--- src/rtl/axi_seq_pkg.sv ---
// Shared types and default constants for the AXI transaction sequencer.
package axi_seq_pkg;

  typedef enum logic [2:0] {
    StIdle,
    StGapW,
    StWrPulse,
    StWrWait,
    StGapR,
    StRdPulse,
    StRdWait,
    StDone
  } axi_seq_state_e;

  localparam int unsigned AXI_SEQ_GAP_DEFAULT     = 16;
  localparam int unsigned AXI_SEQ_TIMEOUT_DEFAULT = 1024;

endpackage

--- src/rtl/axi_seq_timer.sv ---
// Loadable down-counter with a zero flag; holds at zero until reloaded.
module axi_seq_timer #(
  parameter int unsigned WIDTH = 8
) (
  input  logic             clk,
  input  logic             reset,
  input  logic             load,
  input  logic             en,
  input  logic [WIDTH-1:0] load_val,
  output logic             zero
);

  logic [WIDTH-1:0] count;

  always_ff @(posedge clk) begin
    if (!reset) begin
      count <= '0;
    end else if (load) begin
      count <= load_val;
    end else if (en && !zero) begin
      count <= count - 1'b1;
    end
  end

  assign zero = (count == '0);

endmodule

--- src/rtl/axi_txn_sequencer.sv ---
// Write-then-read stimulus sequencer driving axi_verif_top start pulses.
// Optional wait-state watchdog enabled by defining AXI_SEQ_TIMEOUT_EN.
module axi_txn_sequencer
  import axi_seq_pkg::*;
#(
  parameter int unsigned ITER_W         = 8,
  parameter int unsigned GAP_CYCLES     = AXI_SEQ_GAP_DEFAULT,
  parameter int unsigned TIMEOUT_CYCLES = AXI_SEQ_TIMEOUT_DEFAULT
) (
  input  logic              clk,
  input  logic              reset,
  input  logic              start,
  input  logic [ITER_W-1:0] num_iters,
  input  logic              write_done,
  input  logic              read_done,
  input  logic              read_error,
  output logic              start_write_txn,
  output logic              start_read_txn,
  output logic              busy,
  output logic              done,
  output logic              pass,
  output logic [ITER_W-1:0] iter_count,
  output logic [ITER_W-1:0] error_count,
  output logic              timeout
);

  localparam int unsigned GapW = $clog2(GAP_CYCLES) + 1;

  axi_seq_state_e    state;
  logic [ITER_W-1:0] num_iters_q;
  logic [ITER_W-1:0] iter_next;
  logic [ITER_W-1:0] err_sat;
  logic [ITER_W-1:0] err_final;
  logic              in_gap;
  logic              gap_zero;
  logic              wd_expired;
  logic              timeout_q;

  assign in_gap    = (state == StGapW) || (state == StGapR);
  assign iter_next = iter_count + 1'b1;
  assign err_sat   = (error_count == '1) ? error_count : error_count + 1'b1;
  assign err_final = read_error ? err_sat : error_count;

  // Reloads whenever outside a gap state, so the count is ready on entry.
  axi_seq_timer #(
    .WIDTH(GapW)
  ) u_gap_timer (
    .clk     (clk),
    .reset   (reset),
    .load    (!in_gap),
    .en      (in_gap),
    .load_val(GapW'(GAP_CYCLES - 1)),
    .zero    (gap_zero)
  );

`ifdef AXI_SEQ_TIMEOUT_EN
  localparam int unsigned TimW = $clog2(TIMEOUT_CYCLES) + 1;

  logic in_wait;
  logic wd_zero;

  assign in_wait = (state == StWrWait) || (state == StRdWait);

  axi_seq_timer #(
    .WIDTH(TimW)
  ) u_wd_timer (
    .clk     (clk),
    .reset   (reset),
    .load    (!in_wait),
    .en      (in_wait),
    .load_val(TimW'(TIMEOUT_CYCLES - 1)),
    .zero    (wd_zero)
  );

  assign wd_expired = wd_zero;
  assign timeout    = timeout_q;
`else
  assign wd_expired = 1'b0;
  assign timeout    = 1'b0;
`endif

  always_ff @(posedge clk) begin
    if (!reset) begin
      state           <= StIdle;
      num_iters_q     <= '0;
      start_write_txn <= 1'b0;
      start_read_txn  <= 1'b0;
      busy            <= 1'b0;
      done            <= 1'b0;
      pass            <= 1'b0;
      iter_count      <= '0;
      error_count     <= '0;
      timeout_q       <= 1'b0;
    end else begin
      start_write_txn <= 1'b0;
      start_read_txn  <= 1'b0;
      done            <= 1'b0;
      unique case (state)
        StIdle: begin
          if (start) begin
            busy        <= 1'b1;
            iter_count  <= '0;
            error_count <= '0;
            timeout_q   <= 1'b0;
            pass        <= 1'b0;
            if (num_iters == '0) begin
              state <= StDone;
              done  <= 1'b1;
              pass  <= 1'b1;
            end else begin
              num_iters_q <= num_iters;
              state       <= StGapW;
            end
          end
        end
        StGapW: begin
          if (gap_zero) begin
            state           <= StWrPulse;
            start_write_txn <= 1'b1;
          end
        end
        StWrPulse: state <= StWrWait;
        StWrWait: begin
          if (write_done) begin
            state <= StGapR;
          end else if (wd_expired) begin
            timeout_q   <= 1'b1;
            error_count <= err_sat;
            pass        <= 1'b0;
            done        <= 1'b1;
            state       <= StDone;
          end
        end
        StGapR: begin
          if (gap_zero) begin
            state          <= StRdPulse;
            start_read_txn <= 1'b1;
          end
        end
        StRdPulse: state <= StRdWait;
        StRdWait: begin
          if (read_done) begin
            iter_count  <= iter_next;
            error_count <= err_final;
            if (iter_next == num_iters_q) begin
              state <= StDone;
              done  <= 1'b1;
              pass  <= (err_final == '0);
            end else begin
              state <= StGapW;
            end
          end else if (wd_expired) begin
            timeout_q   <= 1'b1;
            error_count <= err_sat;
            pass        <= 1'b0;
            done        <= 1'b1;
            state       <= StDone;
          end
        end
        StDone: begin
          busy  <= 1'b0;
          state <= StIdle;
        end
        default: state <= StIdle;
      endcase
    end
  end

endmodule

--- config.mk ---
export PLATFORM = asap7
export DESIGN_NAME = axi_txn_sequencer
export DESIGN_NICKNAME = d
export VERILOG_FILES = /design/src/rtl/axi_seq_pkg.sv /design/src/rtl/axi_seq_timer.sv /design/src/rtl/axi_txn_sequencer.sv
export SDC_FILE = /design/constraint.sdc
export NUM_CORES = 1
export LEC_CHECK = 0
export BUFFER_PORTS_ARGS = -buffer_cell BUFx2_ASAP7_75t_R
export CORE_AREA = 2.5 2.5 11.2 11.4
export CORNER = BC
export CTS_CLUSTER_SIZE = 25
export DETAILED_ROUTE_END_ITERATION = 10
export DIE_AREA = 0 0 13.7 13.9
export HOLD_SLACK_MARGIN = 12.0
export PLACE_DENSITY = 0.66
export SLEW_MARGIN = 20
export SYNTH_ARGS = -nofsm -noshare
export SYNTH_HDL_FRONTEND = slang
export SYNTH_HIERARCHICAL = 1
export SYNTH_MINIMUM_KEEP_SIZE = 0
export SYNTH_SLANG_ARGS = --single-unit
export TNS_END_PERCENT = 30
--- constraint.sdc ---
# times in ps, capacitances in fF
create_clock -name clk -period 405 [get_ports clk]
set_clock_uncertainty 5 [all_clocks]
set_input_delay 40.5 -clock clk [delete_from_list [all_inputs] [get_ports clk]]
set_output_delay 40.5 -clock clk [all_outputs]
set_load 1 [all_outputs]
==> impl_metrics.ini, run 1 <==
[cts]
cts_tree = built
insertion_delay_ps = 39
cts-hold-fix-buffers = 0
clock_sinks = 37
cts_root_buffer = BUFx2
cts.path.max_buffers = 2
cts.clk_slew.worst_paths_ps = 25
cts_setup_buffers = 0
cts_resized = 0
h-tree-depth = 2
numCtsBuffers = 5

[synth]
yosysWarnings = 33
netlist_instances = 273
yosys_register_bits = 37
ys_top_cells_by_area = DFFHQNx1 33%, OA211x2 7.1%, OA21x2 5.3%
yosysUniqueCellTypes = 33
syn-cell-area_um2 = 33.0
ys_seq_area_frac = 0.327
avgSynthCellArea_um2 = 0.121
synth_top_area_share = 0.327
synth_largest_area_cell = DFFHQNx1

[route]
wl_um = 642
antenna_left = 0
drtIter0Drc = 57
avgRoutedWirePerCell_um = 1.75
first_pass_iters = 2
vias = 2360
drc = 0
via_per_inst = 6.43

[setup_path]
path_max_fanout = 16
critPathRequiredTime_ps = 431
critical_path.cell_chain = NOR2x1 -> AND3x1 -> OR3x1 -> NAND2x1 -> OA211x2
cp_data_arrival_time_ps = 298
cp-end-kind = flop
worstSetupPathType = reg2reg
startpoint_type = flop
cp_slowest_cell = OR3x1
r2r_cells = 5
critPathMaxStageDelay_ps = 67

[floorplan]
row_count = 32
io_pins = 36
die_x_um = 13.7
start_util = 0.443
coreArea_um2 = 74.6
die_h_um = 13.9
dieArea_um2 = 190

[sta]
post-route-period-util = 0.671
setup_ws_ps = 133
rsz0062_at_grt = false
setup_tns_ps = 0
max_freq_mhz = 3680
tightest_slew_ps = 97.7
finalSetupViolations = 0
finalHoldViolCount = 0
slew_headroom = 0.695
period_minus_slack_ps = 272
slew_violations = 0

[run]
max-cap-violations = 0

[final_layout]
final_net_count = 317
antennaDiodeCount = 0
area_growth_pct = 11.1
drive_gt1_frac = 0.380

[global_route]
grt_pass1_vias = 2244
gr-total-overflow = 0
grt_pass1_wl_mm = 1.04
grt_usage = 0.0404
grt_start_max_net_pins = 32

[power_and_ir_drop]
powerDensity_mw_per_mm2 = 15500
leakagePower_nw = 22.9
ir_worst_vdd_v = 0.00310

[hold_path]
min_path_cells = 2
hold_path.class = in2reg

[place]
gp_congestion = 0.521
preCtsSetupSlack_ps = 135
io_buffers = 34
place_hpwl_um = 482

[outcome]
status = finished, final reports clean
[registers in the layout, indices dropped and copies added (netlist names)]
name               count
error_count            8
iter_count             8
num_iters_q            8
u_gap_timer/count      5
state                  3
busy                   1
done                   1
pass                   1
start_read_txn         1
start_write_txn        1
[critical path: cells and delay by family (launching register included)]
kind | cells | cell delay [ps]
simple gates | 4 | 163
flops | 1 | 66
compound gates | 1 | 21
[cell type report]
class                      instances  area, um^2
clock buffer                       7       0.554
fill                             452        38.0
inverter                          36        1.57
multi-input combinational        183        19.2
sequential                        37        10.8
tap                               64        1.87
tie                                6       0.262
timing repair buffer              34        2.48
[metal layers]
layer	GRT usage	routed length [um]	vias to the layer above	part of all wire
M1	-	-	994	-
M2	0.0840	255	1236	0.40
M3	0.0818	310	100	0.48
M4	0.0175	50	30	0.078
M5	0.0122	26	0	0.040
M6	0	0	0	0
M7	0	0	-	0
[synthesized netlist by cell type]
cell / instances
AND3x2: 2
OA21x2: 17
OA211x2: 20
AND5x1: 3
AND2x2: 16
AO33x2: 1
BUFx2: 7
AO21x1: 10
AND4x1: 8
TIELOx1: 1
INVx1: 36
AOI21x1: 3
BUFx6f: 3
BUFx3: 4
XNOR2x2: 9
TIEHIx1: 1
OR4x1: 8
NOR2x1: 17
OA22x2: 1
NAND2x1: 16
XOR2x2: 4
AND4x2: 2
DFFHQNx1: 37
AO22x1: 1
OR3x1: 14
OR2x2: 2
OAI21x1: 11
NOR3x1: 2
OR5x1: 1
AO32x1: 2
AND3x1: 11
AOI211x1: 2
BUFx4f: 1
[placed cells by master, fill, tap and decap left out, types with 14 or more instances in the layout]
cell type and instances:
BUFx2 40, DFFHQNx1 37, INVx1 36, OA211x2 20
OA21x2 17, NOR2x1 17, AND2x2 16, NAND2x1 16
OR3x1 14
[per-stage QoR]
| step | hold WS [ps] | instance area (um^2) | total power, W | cells | util |
|---|---|---|---|---|---|
| final | 15.6 | 36.7 | 0.000569 | 367 | 0.492 |
| after global routing | 14.0 | 36.7 | 0.000592 | 367 | 0.492 |
| after CTS | 15.3 | 36.7 | 0.000572 | 367 | 0.492 |
| after detailed placement | 35.5 | 36.1 | 0.000504 | 360 | 0.484 |
| after global placement | 35.5 | 36.1 | 0.000502 | 360 | 0.484 |
| after floorplan | 34.0 | 33.2 | 0.000484 | 277 | - |
[cells by family (layout without fill, tap and decap cells)]
| group | after synthesis | count (layout) | synth area share |
|---|---|---|---|
| buf+inv | 51 | 77 | 0.0905 |
| compound gates | 68 | 68 | 0.229 |
| xor+xnor | 13 | 13 | 0.0631 |
| simple gates | 102 | 102 | 0.288 |
| flops | 37 | 37 | 0.327 |
| other cells | 2 | 6 | 0.00265 |
[power breakdown]
group | internal [W] | switching [W]
sequential | 0.000183 | 0.0000373
clock | 0.0000258 | 0.0000459
combinational | 0.000153 | 0.000125
total | 0.000361 | 0.000208
[path summary, 6_finish.rpt]
path              slack (ps)        endpoint          from
setup / recovery         133  num_iters_q[3]      state[2]
hold / removal            16  num_iters_q[1]  num_iters[1]
setup reg to reg         133  num_iters_q[3]      state[2]
hold reg to reg           36            pass          pass
Power figures use the tool's default switching activity.
==> run 2, diff against run 1 <==
Clock period 405 ps to 270 ps, I/O delays scaled along.
==> run 2 against run 1 <==
Compared with the run above:
- sequential power grew 48%
- non-clock buffer count increased by 23
- global-route usage is 0.11 points higher
- sequential share of layout area decreased by 1.5 points
- via count up 5.5%
- maximum frequency up 17%
- register-to-register slack got worse by 96 ps
- combinational power grew 58%
- die area did not move
- largest cell class unchanged
==> impl_metrics.ini, run 2 (synthesis gave the netlist of run 1 again) <==
[outcome]
status = finished, final reports clean

[final_layout]
antennaDiodeCount = 0
layout_commonest_cell = BUFx2
reg.largest.list = error_count x8, iter_count x8, num_iters_q x8
final_util = 0.518
final_net_count = 340
final_cell_mix = 53 x BUFx2, 37 x DFFHQNx1, 36 x INVx1, 20 x OA211x2
area_growth_pct = 17.1
drive_gt1_frac = 0.425

[cts]
cts.clk_slew.worst_paths_ps = 25
h-tree-depth = 2
cts_tree = built
cts.path.max_buffers = 2
clock_sinks = 37
numCtsBuffers = 5
cts_resized = 0
cts_root_buffer = BUFx2
insertion_delay_ps = 40

[route]
vias = 2490
via_per_inst = 6.37
wl_um = 662
drc = 0
antenna_left = 0
first_pass_iters = 4
avgRoutedWirePerCell_um = 1.69
drtIter0Drc = 83

[floorplan]
start_util = 0.443
die_x_um = 13.7
coreArea_um2 = 74.6
io_pins = 36
die_h_um = 13.9
row_count = 32
dieArea_um2 = 190

[setup_path]
startpoint_type = flop
worstSetupPathType = reg2reg
path_max_fanout = 7
cp_data_arrival_time_ps = 260
critPathRequiredTime_ps = 297
cp-end-kind = flop

[power_and_ir_drop]
leakagePower_nw = 24.8
powerDensity_mw_per_mm2 = 23100
p_seq_frac = 0.364
p_sw_w = 0.000325
power_frac_comb = 0.491
internal-power_w = 0.000570
finalPower_w = 0.000894
switching_share = 0.363
ir_worst_vdd_v = 0.00409
clkPwrFrac = 0.145

[sta]
tightest_slew_ps = 78.7
slew_violations = 0
rsz0062_at_grt = false
max_freq_mhz = 4290
finalHoldViolCount = 0
finalSetupViolations = 0
period_minus_slack_ps = 233
post-route-period-util = 0.864
slew_headroom = 0.754
setup_tns_ps = 0

[global_route]
gr-total-overflow = 0
grt_start_max_net_pins = 32
grt_pass1_vias = 2273
grt_usage = 0.0415
grt_pass1_wl_mm = 1.05

[place]
place_hpwl_um = 509
gp_congestion = 0.546
io_buffers = 34

[run]
max-cap-violations = 0

[hold_path]
hold_path.class = in2reg
[run 2: layout make-up]
type	count	area [um^2]
repair buffers	57	4.29
fillers	450	36.0
tie cells	6	0.262
flip-flops and latches	37	10.8
multi-input cells	183	19.2
clock inverters	2	0.146
well taps	64	1.87
clock buffers	6	0.598
inverters	36	1.57
[run 2: what timing repair did]
item	CTS	global route
hold endpoints to repair	8	6
setup buffers	0	0
hold buffers	8	6
[run 2: metal layers]
metal  track usage  wire, um
M7               0         0
M6               0         0
M5          0.0160        32
M4          0.0155        42
M3          0.0850       321
M2          0.0846       266
[run 2: final timing paths]
kind	start	end	slack, ps	cells past startpoint
max	iter_count[4]	state[1]	37	6
min	num_iters[4]	num_iters_q[4]	14	3
max reg2reg	iter_count[4]	state[1]	37	6
min reg2reg	pass	pass	36	1
[run 2: worst max-delay path, cell delays in order (launching register included)]
cell and delay [ps]:
DFFHQNx1 48, OR5x1 55, OAI21x1 14, AND5x1 31
AND4x2 32, OR4x1 14, AND4x2 25
[run 2: power by group through the flow]
stage,sequential [W],clock (W),combinational (W)
floorplan,0.000314,0,0.000412
global placement,0.000334,0,0.000432
detailed placement,0.000334,0,0.000434
CTS,0.000326,0.000131,0.000438
global route,0.000330,0.000137,0.000460
finish,0.000326,0.000130,0.000439
[run 2: per-stage QoR]
step                      hold WS [ps]  setup WS, ps  std cells  area [um^2]
final                             13.7          36.7        391         38.7
after global routing              12.1          30.4        391         38.7
after CTS                         12.1          37.4        385         38.3
after detailed placement          35.8          36.3        369         36.9
after global placement            35.4          38.1        369         36.9
after floorplan                   24.9          40.8        277         33.2
==> run 3, diff against run 2 <==
Settings changed: CORE_AREA 2.5 2.5 11.2 11.4 to 2.5 2.5 11.7 11, DIE_AREA 0 0 13.7 13.9 to 0 0 14.2 13.5, PLACE_DENSITY 0.66 to 0.65.
Clock period 270 ps to 300 ps, I/O delays scaled along.
==> run 3 against run 2 <==
Compared with the run above:
- non-clock buffer count down 12
- cell area down 3.1%
- flip-flop and latch count unchanged
- worst setup slack better by 13 ps
- register-to-register slack better by 13 ps
- die area up 0.67%
==> impl_metrics.ini, run 3 (synthesis gave the netlist of run 1 again) <==
[final_layout]
reg.largest.list = error_count x8, iter_count x8, num_iters_q x8
final_cell_mix = 48 x BUFx2, 37 x DFFHQNx1, 36 x INVx1, 20 x OA211x2
layout_commonest_cell = BUFx2
final_util = 0.507
area_growth_pct = 13.5
design_area_um2 = 37.5
drive_gt1_frac = 0.403
final_net_count = 328
antennaDiodeCount = 0

[route]
antenna_left = 0
wl_um = 650
via_per_inst = 6.47
avgRoutedWirePerCell_um = 1.73
vias = 2427
drtIter0Drc = 61
drc = 0
first_pass_iters = 2

[place]
place_hpwl_um = 484
gp_congestion = 0.522
post_dp_cell_area_um2 = 36.3
io_buffers = 34

[floorplan]
die_x_um = 14.2
dieArea_um2 = 192
coreArea_um2 = 73.9
row_count = 30
io_pins = 36
die_h_um = 13.5
start_util = 0.447

[power_and_ir_drop]
ir_worst_vdd_v = 0.00353
powerDensity_mw_per_mm2 = 20800
leakagePower_nw = 23.6

[setup_path]
critPathRequiredTime_ps = 326
cp_slowest_cell = DFFHQNx1
crit_top_cell = NAND2x1
path_max_fanout = 16
critical_path.cell_chain = NOR2x1 -> AO21x1 -> NAND2x1 -> OR3x1 -> NAND2x1 -> OA211x2
critPathMaxStageDelay_ps = 62
crit_family = simple AND/OR/NAND/NOR gates
startpoint_type = flop
cp-end-kind = flop
cp_data_arrival_time_ps = 276
worstSetupPathType = reg2reg
crit_buf_inv = 0

[global_route]
grt_pass1_vias = 2220
grt_pass1_wl_mm = 1.06
grt_start_max_net_pins = 32
gr-total-overflow = 0
grt_usage = 0.0416

[sta]
rsz0062_at_grt = false
slew_violations = 0
max_freq_mhz = 4000
setup_tns_ps = 0
slew_headroom = 0.682
finalSetupViolations = 0
post-route-period-util = 0.833
period_minus_slack_ps = 250
tightest_slew_ps = 102
finalHoldViolCount = 0

[cts]
clock_sinks = 37
h-tree-depth = 2
cts_root_buffer = BUFx2
cts_resized = 0
insertion_delay_ps = 39
cts-hold-fix-buffers = 8
numCtsBuffers = 5
cts.clk_slew.worst_paths_ps = 27
cts_setup_buffers = 0
cts.path.max_buffers = 2
cts_tree = built

[hold_path]
hold_path.class = in2reg

[run]
max-cap-violations = 0

[outcome]
status = finished, final reports clean
[run 3: final timing paths]
| check | cells after the start | slack (ps) | endpoint | from |
|---|---|---|---|---|
| max reg2reg | 6 | 50 | num_iters_q[1] | state[1] |
| min reg2reg | 1 | 38 | pass | pass |
| min | 3 | 16 | num_iters_q[7] | num_iters[7] |
| max | 6 | 50 | num_iters_q[1] | state[1] |
[run 3: power by group]
group	internal (W)	leakage (nW)	switching, W
clock network	0.0000366	0.397	0.0000640
registers	0.000247	6.03	0.0000448
logic	0.000211	17.2	0.000177
total	0.000494	23.6	0.000286
[run 3: tightest hold or removal path, delay by kind of cell]
kind / cells / cell delay (ps)
compound gates: 1 / 21
buf+inv: 2 / 23
[run 3: cell type report]
type	instances	area, um^2
multi-input cells	183	19.2
clock inverters	1	0.0729
flip-flops and latches	37	10.8
inverters	36	1.57
repair buffers	45	3.32
fillers	409	36.4
well taps	60	1.75
tie cells	6	0.262
clock buffers	7	0.554
[run 3: stage by stage]
stage	total power, W	instances	hold slack [ps]	worst slack, ps
after floorplan	0.000653	277	27.9	70.8
after global placement	0.000684	359	36.8	54.4
after detailed placement	0.000685	359	37.2	52.6
after CTS	0.000783	375	15.4	53.0
after global routing	0.000810	375	14.3	40.4
final	0.000781	375	16.2	50.2
[run 3: layer usage]
metal | GRT usage | routed length (um) | part of all wire
M4 | 0.0243 | 74 | 0.11
M6 | 0 | 0 | 0
M2 | 0.0962 | 278 | 0.43
M7 | 0 | 0 | 0
M3 | 0.0717 | 274 | 0.42
M5 | 0.0123 | 22 | 0.034
